**src/rtl/edge_pkg.sv**
```systemverilog
// Shared constants for the packed 1-bit edge bitmap: word width, bit order and pixel polarity.
// The Sobel-side packer imports the same package, so both ends agree on the bitmap format.
package edge_pkg;

    localparam int WORD_W = 16;
    localparam int RGB_W  = 16;

    localparam logic [RGB_W-1:0] ONE_COLOR  = 16'hFFFF;
    localparam logic [RGB_W-1:0] ZERO_COLOR = 16'h0000;

    typedef enum logic [1:0] {
        FETCH_IDLE,
        FETCH_PENDING,
        FETCH_FULL
    } fetch_state_e;

    function automatic logic [RGB_W-1:0] pick_color(
        input logic             b,
        input logic [RGB_W-1:0] one_c,
        input logic [RGB_W-1:0] zero_c
    );
        return b ? one_c : zero_c;
    endfunction

endpackage

```
**src/rtl/edge_bitmap_unpack.sv**
```systemverilog
// Expands packed edge-bitmap words from the SDRAM read FIFO into one RGB565 pixel per request,
// MSB first, with a one-word prefetch so word boundaries cost no bubble.
module edge_bitmap_unpack #(
    parameter int                          WORD_W     = edge_pkg::WORD_W,
    parameter logic [edge_pkg::RGB_W-1:0]  ONE_COLOR  = edge_pkg::ONE_COLOR,
    parameter logic [edge_pkg::RGB_W-1:0]  ZERO_COLOR = edge_pkg::ZERO_COLOR
) (
    input  logic                          sys_clk,
    input  logic                          sys_rst,
    input  logic                          frame_start,
    input  logic                          fifo_empty,
    output logic                          fifo_rd_en,
    input  logic [WORD_W-1:0]             fifo_rd_data,
    input  logic                          pix_req,
    output logic [edge_pkg::RGB_W-1:0]    pix_data,
    output logic                          pix_valid,
    output logic                          underflow
);
    import edge_pkg::*;

    localparam int               CNT_W      = $clog2(WORD_W + 1);
    localparam logic [CNT_W-1:0] CNT_RELOAD = CNT_W'(WORD_W - 1);

    logic [WORD_W-1:0] cur_word_reg;
    logic [WORD_W-1:0] nxt_word_reg;
    logic [CNT_W-1:0]  cur_cnt_reg;
    logic              nxt_valid_reg;
    logic              rd_pending_reg;
    logic              drop_reg;
    fetch_state_e      fetch_state;

    // Fetch control: a full prefetch slot wins over a pop still in flight.
    always_comb begin
        fetch_state = FETCH_IDLE;
        if (nxt_valid_reg) begin
            fetch_state = FETCH_FULL;
        end else if (rd_pending_reg) begin
            fetch_state = FETCH_PENDING;
        end
    end

    assign fifo_rd_en = !sys_rst && (fetch_state == FETCH_IDLE) && !fifo_empty && !frame_start;

    always_ff @(posedge sys_clk) begin
        if (sys_rst) begin
            cur_word_reg   <= '0;
            nxt_word_reg   <= '0;
            cur_cnt_reg    <= '0;
            nxt_valid_reg  <= 1'b0;
            rd_pending_reg <= 1'b0;
            drop_reg       <= 1'b0;
            pix_data       <= '0;
            pix_valid      <= 1'b0;
            underflow      <= 1'b0;
        end else begin
            rd_pending_reg <= fifo_rd_en;
            drop_reg       <= frame_start && rd_pending_reg;
            pix_valid      <= pix_req && !frame_start;

            if (frame_start) begin
                cur_cnt_reg   <= '0;
                nxt_valid_reg <= 1'b0;
                underflow     <= 1'b0;
            end else begin
                // A landing word only fills the prefetch slot; it is never emitted the same cycle.
                if (rd_pending_reg && !drop_reg) begin
                    nxt_word_reg  <= fifo_rd_data;
                    nxt_valid_reg <= 1'b1;
                end

                if (pix_req) begin
                    if (cur_cnt_reg != '0) begin
                        pix_data     <= pick_color(cur_word_reg[WORD_W-1], ONE_COLOR, ZERO_COLOR);
                        cur_word_reg <= cur_word_reg << 1;
                        cur_cnt_reg  <= cur_cnt_reg - CNT_W'(1);
                    end else if (nxt_valid_reg) begin
                        pix_data      <= pick_color(nxt_word_reg[WORD_W-1], ONE_COLOR, ZERO_COLOR);
                        cur_word_reg  <= nxt_word_reg << 1;
                        cur_cnt_reg   <= CNT_RELOAD;
                        nxt_valid_reg <= 1'b0;
                    end else begin
                        pix_data  <= ONE_COLOR;
                        underflow <= 1'b1;
                    end
                end
            end
        end
    end

endmodule
```
**config.mk**
```make
export PLATFORM = asap7
export DESIGN_NAME = edge_bitmap_unpack
export DESIGN_NICKNAME = d
export VERILOG_FILES = /design/src/rtl/edge_pkg.sv /design/src/rtl/edge_bitmap_unpack.sv
export SDC_FILE = /design/constraint.sdc
export NUM_CORES = 1
export LEC_CHECK = 0
export BUFFER_PORTS_ARGS = -buffer_cell BUFx2_ASAP7_75t_R
export CAP_MARGIN = 20
export CORE_ASPECT_RATIO = 0.8
export CORE_UTILIZATION = 55
export CORNER = TC
export DETAILED_ROUTE_END_ITERATION = 10
export PLACE_DENSITY = 0.8
export RECOVER_POWER = 50
export REMOVE_ABC_BUFFERS = 1
export SLEW_MARGIN = 40
export SYNTH_ARGS = -nofsm -noshare
export SYNTH_HDL_FRONTEND = slang
export SYNTH_SLANG_ARGS = --single-unit
```
**constraint.sdc**
```tcl
# times in ps, capacitances in fF
create_clock -name sys_clk -period 310 [get_ports sys_clk]
set_input_delay 31 -clock sys_clk [delete_from_list [all_inputs] [get_ports sys_clk]]
set_output_delay 31 -clock sys_clk [all_outputs]
set_load 3 [all_outputs]
```
# Word level (Yosys, flattened, before mapping)
# Cells that the tools add are included.
[word_totals] word_cells=46 out_inout_bits=19 in_bits=21 reg_bits=58
[classes] bitwise=3 mux=14 reduce_logical=19 addsub=1
[ops] op="2-to-1 mux 16 bit" count=6
[ops] op="2-to-1 mux 5 bit" count=2
[ops] op="logical AND 1 bit" count=6
[ops] op="AND reduction 2 bit" count=3
[ops] op="AND reduction 3 bit" count=2
[ops] op="2-to-1 mux 1 bit" count=5
[ops] op="nonzero test 5 bit" count=1
[ops] op="subtractor 5 x 1 -> 5 bit, second input constant" count=1
[ops] op="zero test 1 bit" count=4
[ops] op="NOT 1 bit" count=3
[ops] op="zero test 2 bit" count=1
[ops] op="2-to-1 mux 2 bit" count=1
[ops] op="nonzero test 2 bit" count=1
[ops] op="OR reduction 2 bit" count=1

# Depth between registers and ports, before layout
# Gate-level depths: netlist of the first run.
[depth] ltp_word=6 mapped_depth=5 mapped_depth_nobuf=4

# Worst setup path after synthesis of the first run
# No wires, ideal clock.
[synth_path] path_kind="reg-to-reg" from="register cur_cnt_reg[0]" to="register cur_word_reg[10]" setup_slack_ps=55.9 setup_ps=20.4 path_stages_with_launch=6 n_path_buf=1 t_arrival_ps=233.6 t_required_ps=289.6 period_less_slack_ps=254.1 path_cell_list="DFFHQNx1 AND5x2 AOI211x1 NOR2x1 BUFx3 AO32x1"
[synth_between] elab_chain_len=3 word_cells_on_any_way=4 cone_classes="1 x mux; 3 x reduce/logical"
[synth_rtl] element="start, declared" line_no="edge_bitmap_unpack.sv:26" rtl="logic [CNT_W-1:0] cur_cnt_reg;"
[synth_rtl] element="start signal, assigned" line_no="edge_bitmap_unpack.sv:75" rtl="cur_cnt_reg <= cur_cnt_reg - CNT_W'(1);"
[synth_rtl] element="nonzero test 5 bit (*)" line_no="edge_bitmap_unpack.sv:72" rtl="if (cur_cnt_reg != '0) begin"
[synth_rtl] element="nonzero test 2 bit (no source line)"
[synth_rtl] element="AND reduction 3 bit (no source line)"
[synth_rtl] element="end signal, assigned" line_no="edge_bitmap_unpack.sv:74" rtl="cur_word_reg <= cur_word_reg << 1;"
[synth_rtl] element="end signal, assigned" line_no="edge_bitmap_unpack.sv:78" rtl="cur_word_reg <= nxt_word_reg << 1;"
[synth_rtl] element="end, declared" line_no="edge_bitmap_unpack.sv:24" rtl="logic [WORD_W-1:0] cur_word_reg;"
# Every way passes the cells marked *; elsewhere a longest branch is shown, timed or not.
# A chain may end at the register's enable or synchronous reset.

# Worst setup path after layout of the first run
[layout_path] from="register cur_cnt_reg[0]" to="register cur_word_reg[14]"
# Same word-level chain as after synthesis.

==> flow_metrics.env, run 1 <==
export IMPL_reg2reg_from="cur_cnt_reg[0]$_SDFFE_PP0P_"
export IMPL_fin_worst_skew_ps=4.79
export IMPL_vias=1761
export IMPL_detail_route_antenna_nets=0
export IMPL_layout_drive_gt1_share=0.433
export IMPL_die_h_um=8.25
export IMPL_area_delta_synth_final_pct=16.8
export IMPL_first_global_vias=1695
export IMPL_pin_count=40
export IMPL_start_util=0.581
export IMPL_overflow=0
export IMPL_place_hpwl_um=301
export IMPL_hold_viol_final=0
export IMPL_grt_max_degree=33
export IMPL_maxCapViolCount=0
export IMPL_place_ws_ps=39.9
export IMPL_hold_ws_ps=2.93
export IMPL_internal_power_mw=0.240
export IMPL_gr_usage_m2=0.149
export IMPL_tightest_slew_ps=139
export IMPL_worstSetupPathType="flop to flop"
export IMPL_endpoint_kind="flop"
export IMPL_wl_m2_um=172
export IMPL_cts_htree_levels=2
export IMPL_finalCritPeriodShare=0.889
export IMPL_yosysSeqAreaShare=0.456
export IMPL_ys_ff_latch=42
export IMPL_m4_length_um=27
export IMPL_status="finished, final reports clean"
export IMPL_clk_pin_slew_ps=39
export IMPL_crit_path_start_kind="flop"
export IMPL_portBuffers=39
export IMPL_min_period_ps=276
export IMPL_drc=0
export IMPL_nets=265
export IMPL_wl_m3_um=190
export IMPL_core_area_um2=46.2
export IMPL_ys_types=23
export IMPL_p_clk_frac=0.328
export IMPL_seqPwrFrac=0.521
export IMPL_synth_area_um2=26.9
export IMPL_tns_ps=0
export IMPL_combPwrFrac=0.151
export IMPL_slowest_delay_ps=80
export IMPL_min_path_type="input pin to flop"
export IMPL_p_per_area_nw_per_um2=10200
export IMPL_gp_congestion=0.482
export IMPL_hp_start="fifo_rd_data[10]"
export IMPL_rsz0062_at_grt="false"
export IMPL_dieArea_um2=80.9
export IMPL_slowest_stage="DFFHQNx1"
export IMPL_n_antenna_cell=0
export IMPL_drt_first_iter_violations=50
export IMPL_crit_start="cur_cnt_reg[0]$_SDFFE_PP0P_"
export IMPL_largest_reg_flops=16
export IMPL_grt_busiest_layer="M2"
export IMPL_utilization=0.679
export IMPL_rows=22
export IMPL_ctsRootBufferMaster="BUFx2"
export IMPL_leakage_nw=28.7
export IMPL_slew_headroom=0.565
export IMPL_avgViaCountPerCell=6.09
export IMPL_synthCells=205
export IMPL_clk_latency_ps=54
export IMPL_drt_pass1_iter_count=3
export IMPL_sw_frac_of_total=0.249
export IMPL_ir_drop_v=0.00339
export IMPL_routedWlPerCell_um=1.43
export IMPL_setup_viol=0
export IMPL_fin_ws_ps=34.4
export IMPL_gr_usage_m3=0.126
export IMPL_ctsHoldBuffers=3
export IMPL_critPathTopFamily="simple AND/OR/NAND/NOR gates"
export IMPL_critPathBufInv=0
export IMPL_cts_buffers=5
export IMPL_synth_avg_cell_area_um2=0.131
export IMPL_critPathArrivalTime_ps=316
export IMPL_post_cts_setup_buffers=0
export IMPL_post_cts_resized=0
export IMPL_cts_buffer_depth=2
export IMPL_cp_cell_sequence="AND5x2, AOI211x1, NOR2x1, AO32x1"
export IMPL_dieWidth_um=9.81
export IMPL_ys_warn_count=1
export IMPL_fmax_mhz=3630
export IMPL_grt_pass1_wl_um=692
export IMPL_power_switching_mw=0.0799
export IMPL_crit_required_ps=351
export IMPL_cts_num_sinks=42
export IMPL_cts_tree="built"
export IMPL_maxSlewViolCount=0
export IMPL_grt_use_total=0.0656
export IMPL_wirelength_um=412
export IMPL_grt_util_m4=0.0214
export IMPL_cp_max_fo=14
-- layout make-up --
class / count / area (µm²)
fillers: 240 / 14.8
clock inverters: 1 / 0.0729
repair buffers: 58 / 4.26
clock buffers: 7 / 0.875
inverters: 25 / 1.09
multi-input cells: 112 / 11.5
well taps: 44 / 1.28
flip-flops and latches: 42 / 12.2
-- layout by cell type, fill, tap and decap left out, drive strengths merged --
| cell | synthesis | final |
|---|---|---|
| AND2 | 3 | 3 |
| AND3 | 5 | 5 |
| AND4 | 3 | 3 |
| AND5 | 1 | 1 |
| AO21 | 4 | 4 |
| AO211 | 1 | 1 |
| AO32 | 14 | 14 |
| AOI21 | 3 | 3 |
| AOI211 | 2 | 2 |
| BUF | 26 | 65 |
| DFFHQN | 42 | 42 |
| INV | 25 | 26 |
| NAND2 | 34 | 34 |
| NOR2 | 3 | 3 |
| OA21 | 2 | 2 |
| OA211 | 18 | 18 |
| OAI21 | 1 | 1 |
| OR2 | 14 | 14 |
| OR3 | 2 | 2 |
| OR4 | 1 | 1 |
| XNOR2 | 1 | 1 |
-- cell usage after synthesis --
cell type | count | area, µm²
DFFHQNx1 | 42 | 12.2
NAND2x1 | 34 | 2.97
INVx1 | 25 | 1.09
BUFx2 | 24 | 1.75
OA211x2 | 18 | 2.10
AO32x1 | 14 | 1.63
OR2x2 | 14 | 1.22
AND3x1 | 5 | 0.437
AO21x1 | 4 | 0.350
AND2x2 | 3 | 0.262
AND4x1 | 3 | 0.306
AOI21x1 | 3 | 0.350
NOR2x1 | 3 | 0.262
AOI211x1 | 2 | 0.350
OA21x2 | 2 | 0.204
OR3x1 | 2 | 0.175
AND5x2 | 1 | 0.292
AO211x2 | 1 | 0.233
BUFx3 | 1 | 0.0875
BUFx6f | 1 | 0.146
OAI21x1 | 1 | 0.117
OR4x1 | 1 | 0.102
XNOR2x2 | 1 | 0.160
-- worst reg2reg max path, stage delays in order, from the launching register on --
cell and delay, ps:
DFFHQNx1 80, AND5x2 48, AOI211x1 37, NOR2x1 54, AO32x1 44
-- metal layers --
layer | vias to the layer above | part of all wire
M1 | 753 | -
M2 | 893 | 0.42
M3 | 81 | 0.46
M4 | 34 | 0.066
M5 | 0 | 0.053
M6 | 0 | 0
M7 | - | 0
-- kinds of logic after synthesis --
logic type / Yosys count / share of synthesized area
AND/OR/NAND/NOR: 66 / 0.225
buffers and inverters: 51 / 0.115
AO/OA/AOI/OAI: 45 / 0.199
flip-flops: 42 / 0.456
XOR/XNOR: 1 / 0.00597
-- final timing paths --
kind	to	slack [ps]	cells after the start
worst min register to register	cur_cnt_reg[4]$_SDFFE_PP0P_	58	1
worst max register to register	cur_word_reg[14]$_SDFFE_PP0P_	34	4
worst min-delay path	nxt_word_reg[10]$_SDFFE_PP0P_	3	2
worst max-delay path	cur_word_reg[14]$_SDFFE_PP0P_	34	4
-- power groups by stage --
stage / sequential, mW / combinational (mW) / clock, mW
floorplan: 0.174 / 0.0305 / 0
global placement: 0.174 / 0.0454 / 0
detailed placement: 0.174 / 0.0454 / 0
CTS: 0.167 / 0.0462 / 0.106
global route: 0.167 / 0.0509 / 0.110
finish: 0.167 / 0.0483 / 0.105
-- metrics by stage --
stage	instances	area, µm²	power (mW)
floorplan	179	24.9	0.205
global placement	266	29.3	0.220
detailed placement	266	29.3	0.220
CTS	277	30.5	0.319
global route	289	31.4	0.328
finish	289	31.4	0.320
No activity file was read; power rests on OpenSTA's default activity.
==> run 2, diff against run 1 <==
CORE_UTILIZATION = 50   (was 55)
PLACE_DENSITY = 0.77   (was 0.8)
clock period = 230 ps   (was 310 ps; I/O delays follow)
==> flow_metrics.env, run 2 (synthesized netlist as in run 1, its figures left out) <==
export IMPL_cts_tree="built"
export IMPL_fin_ws_ps=1.81
export IMPL_tightest_slew_ps=59.0
export IMPL_drt_first_iter_violations=31
export IMPL_pin_count=40
export IMPL_path_depth=5
export IMPL_drc=0
export IMPL_maxCapViolCount=0
export IMPL_clk_pin_slew_ps=36
export IMPL_r2r_slack_ps=2
export IMPL_final_cell_mix="BUFx2 (65), DFFHQNx1 (41), NAND2x1 (34)"
export IMPL_finalCritPeriodShare=0.992
export IMPL_critPathTopFamily="simple AND/OR/NAND/NOR gates"
export IMPL_vias=1882
export IMPL_cts_buffers=5
export IMPL_crit_path_start_kind="flop"
export IMPL_leakage_nw=31.6
export IMPL_routedWlPerCell_um=1.54
export IMPL_min_path_type="input pin to flop"
export IMPL_grt_use_total=0.0702
export IMPL_p_per_area_nw_per_um2=12800
export IMPL_core_area_um2=50.6
export IMPL_start_util=0.530
export IMPL_tns_ps=0
export IMPL_worstSetupPathType="flop to flop"
export IMPL_clk_latency_ps=54
export IMPL_cp_max_fo=7
export IMPL_reg2reg_from="cur_cnt_reg[0]$_SDFFE_PP0P_"
export IMPL_gp_congestion=0.472
export IMPL_place_ws_ps=1.22
export IMPL_maxSlewViolCount=0
export IMPL_ir_drop_v=0.00490
export IMPL_critPathArrivalTime_ps=269
export IMPL_die_h_um=8.55
export IMPL_wirelength_um=472
export IMPL_crit_required_ps=271
export IMPL_cp_endpoint="cur_word_reg[12]$_SDFFE_PP0P_"
export IMPL_dieWidth_um=10.2
export IMPL_final_common_cell="BUFx2"
export IMPL_cts_htree_levels=2
export IMPL_nets=282
export IMPL_rr_worst_depth=5
export IMPL_setup_viol=0
export IMPL_crit_start="cur_cnt_reg[0]$_SDFFE_PP0P_"
export IMPL_cts_num_sinks=42
export IMPL_slowest_delay_ps=63
export IMPL_overflow=0
export IMPL_portBuffers=39
export IMPL_fin_worst_skew_ps=5.45
export IMPL_slew_headroom=0.816
export IMPL_endpoint_kind="flop"
export IMPL_r2r_end="cur_word_reg[12]$_SDFFE_PP0P_"
export IMPL_min_period_ps=228
export IMPL_largest_reg_flops=16
export IMPL_hold_viol_final=0
export IMPL_avgViaCountPerCell=6.13
export IMPL_cp_cell_sequence="AND5x2, AOI211x1, NOR2x1, BUFx3, AO32x1"
export IMPL_slowest_stage="DFFHQNx1"
export IMPL_status="finished, final reports clean"
export IMPL_cts_buffer_depth=2
export IMPL_critPathBufInv=1
export IMPL_fmax_mhz=4380
export IMPL_drt_pass1_iter_count=3
export IMPL_dieArea_um2=87.2
export IMPL_grt_pass1_wl_um=795
export IMPL_n_antenna_cell=0
export IMPL_rsz0062_at_grt="true"
export IMPL_area_delta_synth_final_pct=22.4
export IMPL_rows=23
export IMPL_layout_drive_gt1_share=0.475
export IMPL_utilization=0.649
export IMPL_detail_route_antenna_nets=0
export IMPL_grt_max_degree=33
export IMPL_first_global_vias=1858
export IMPL_place_hpwl_um=319
export IMPL_ctsRootBufferMaster="BUFx2"
run 2: cell types whose count changed in the layout (fill, tap and decap cells not counted), sizes merged:
| cell | previous run | this run |
|---|---|---|
| BUF | 65 | 82 |
| INV | 26 | 25 |
run 2: tightest hold or removal path, stage by stage:
cell and delay (ps):
BUFx2 13, BUFx2 24, AOI211x1 19
run 2: repair_timing:
item,in CTS,in global routing
pin swaps,6,10
resized for setup,1,2
hold buffers,19,2
gates cloned,1,0
hold endpoints to repair,20,3
setup buffers,2,0
setup endpoints to repair,14,31
run 2: layer usage:
layer	GRT usage	wire (µm)	vias up
M1	-	-	786
M2	0.158	194	972
M3	0.131	219	88
M4	0.0196	30	36
M5	0.0358	28	0
M6	0	0	0
M7	0	0	-
run 2: metrics by stage:
step / hold WS [ps] / power (mW) / instance area [µm²] / cells
finish: 6.59 / 0.422 / 32.9 / 307
global route: 6.00 / 0.432 / 32.9 / 307
CTS: 0.354 / 0.422 / 32.7 / 305
detailed placement: 50.7 / 0.299 / 30.3 / 276
global placement: 51.0 / 0.299 / 30.3 / 276
floorplan: 25.6 / 0.276 / 24.9 / 179
run 2: layout make-up:
| cell class | instances | area, µm² |
|---|---|---|
| clock buffers | 7 | 0.773 |
| fillers | 265 | 17.8 |
| inverters | 25 | 1.11 |
| multi-input cells | 112 | 11.5 |
| flip-flops and latches | 42 | 12.3 |
| well taps | 46 | 1.34 |
| repair buffers | 75 | 5.86 |
run 2: worst min path at each step:
stage | from | endpoint | slack, ps | cells after the start
6_report | pix_req | cur_cnt_reg[4]$_SDFFE_PP0P_ | 7 | 3
5_1_grt | frame_start | drop_reg$_SDFF_PP0_ | 6 | 3
4_1_cts | sys_rst | cur_cnt_reg[1]$_SDFFE_PP0P_ | 0.4 | 3
3_5_place_dp | fifo_empty | rd_pending_reg$_SDFF_PP0_ | 51 | 3
3_3_place_gp | fifo_empty | rd_pending_reg$_SDFF_PP0_ | 51 | 3
2_1_floorplan | frame_start | drop_reg$_SDFF_PP0_ | 26 | 1
run 2: power breakdown:
group | leakage (nW) | internal [mW] | switching, mW | total [mW]
registers | 9.30 | 0.221 | 0.00368 | 0.225
clock network | 0.955 | 0.0585 | 0.0660 | 0.125
logic | 21.4 | 0.0361 | 0.0359 | 0.0720
total | 31.6 | 0.316 | 0.106 | 0.422
==> run 3, diff against run 2 <==
MAX_ROUTING_LAYER = M5   (was default)
==> flow_metrics.env, run 3 (synthesized netlist as in run 1, its figures left out) <==
export IMPL_clk_pin_slew_ps=42
export IMPL_cts_buffer_depth=2
export IMPL_critPathArrivalTime_ps=272
export IMPL_vias=1931
export IMPL_maxSlewViolCount=0
export IMPL_grt_pass1_wl_um=817
export IMPL_worstSetupPathType="flop to flop"
export IMPL_layout_drive_gt1_share=0.481
export IMPL_core_area_um2=50.6
export IMPL_cts_tree="built"
export IMPL_grt_use_total=0.0944
export IMPL_portBuffers=39
export IMPL_detail_route_antenna_nets=0
export IMPL_tightest_slew_ps=61.3
export IMPL_maxCapViolCount=0
export IMPL_grt_max_degree=33
export IMPL_min_period_ps=228
export IMPL_final_cell_mix="BUFx2 (68), DFFHQNx1 (41), NAND2x1 (34)"
export IMPL_drc=0
export IMPL_ir_drop_v=0.00479
export IMPL_tns_ps=0
export IMPL_fin_total_pwr_mw=0.458
export IMPL_wirelength_um=474
export IMPL_routedWlPerCell_um=1.53
export IMPL_wl_m2_um=183
export IMPL_dp_cells=276
export IMPL_setup_viol=0
export IMPL_nets=284
export IMPL_start_util=0.530
export IMPL_pin_count=40
export IMPL_hold_viol_final=0
export IMPL_ctsRootBufferMaster="BUFx2"
export IMPL_avgViaCountPerCell=6.23
export IMPL_place_ws_ps=0.831
export IMPL_clk_latency_ps=56
export IMPL_rsz0062_at_grt="true"
export IMPL_place_hpwl_um=321
export IMPL_fmax_mhz=4380
export IMPL_gp_congestion=0.512
export IMPL_overflow=0
export IMPL_cp_max_fo=14
export IMPL_largest_reg_flops=16
export IMPL_utilization=0.660
export IMPL_wl_m3_um=222
export IMPL_endpoint_kind="flop"
export IMPL_m4_length_um=41
export IMPL_rows=23
export IMPL_slew_headroom=0.809
export IMPL_status="finished, final reports clean"
export IMPL_cts_htree_levels=2
export IMPL_fin_worst_skew_ps=5.17
export IMPL_p_per_area_nw_per_um2=13700
export IMPL_n_antenna_cell=0
export IMPL_area_delta_synth_final_pct=24.4
export IMPL_first_global_vias=1873
export IMPL_cts_num_sinks=42
export IMPL_final_cells=310
export IMPL_leakage_nw=32.5
export IMPL_fin_ws_ps=1.71
export IMPL_dieWidth_um=10.2
export IMPL_crit_path_start_kind="flop"
export IMPL_dieArea_um2=87.2
export IMPL_min_path_type="input pin to flop"
export IMPL_finalCritPeriodShare=0.993
export IMPL_fin_area_um2=33.4
export IMPL_cts_buffers=5
export IMPL_die_h_um=8.55
export IMPL_placed_cell_area_um2=30.3
export IMPL_hold_ws_ps=8.67
export IMPL_drt_pass1_iter_count=4
export IMPL_final_common_cell="BUFx2"
export IMPL_drt_first_iter_violations=45
export IMPL_crit_required_ps=273
-- run 3: what timing repair did --
action,CTS,global route
resized for setup,1,1
hold buffers,23,1
pin swaps,2,0
setup buffers,1,1
endpoints found under the hold margin,22,1
setup endpoints to repair,13,31
-- run 3: path summary, 6_finish.rpt --
| check | startpoint | endpoint | slack [ps] | depth (start not counted) |
|---|---|---|---|---|
| min reg2reg | cur_word_reg[2]$_SDFFE_PP0P_ | cur_word_reg[2]$_SDFFE_PP0P_ | 62 | 2 |
| min | fifo_rd_data[9] | nxt_word_reg[9]$_SDFFE_PP0P_ | 9 | 3 |
| max reg2reg | cur_cnt_reg[0]$_SDFFE_PP0P_ | cur_word_reg[5]$_SDFFE_PP0P_ | 2 | 5 |
| max | cur_cnt_reg[0]$_SDFFE_PP0P_ | cur_word_reg[5]$_SDFFE_PP0P_ | 2 | 5 |
-- run 3: report_power, final --
part	switching (mW)	internal, mW
Sequential	0.00365	0.221
Combinational	0.0359	0.0364
Clock	0.0752	0.0862
Total	0.115	0.344
-- run 3: worst max-delay path, cell delays in order, from the launching register on --
cell	delay [ps]
DFFHQNx1	64
AND5x2	48
AOI211x1	31
NOR2x1	20
BUFx6f	24
AO32x1	27
-- run 3: area by class of cell --
type / count / area, µm²
Clock inverter: 1 / 0.102
Fill cell: 269 / 17.2
Sequential cell: 42 / 12.3
Clock buffer: 7 / 1.01
Multi-Input combinational cell: 112 / 11.5
Inverter: 25 / 1.11
Tap cell: 46 / 1.34
Timing Repair Buffer: 77 / 6.05
-- run 3: metal layers --
metal	vias up	part of all wire	global-route usage
M5	0	0.055	0.0367
M3	122	0.47	0.141
M4	38	0.086	0.0249
M1	791	-	-
M2	980	0.39	0.153
M7	-	0	-
M6	0	0	-
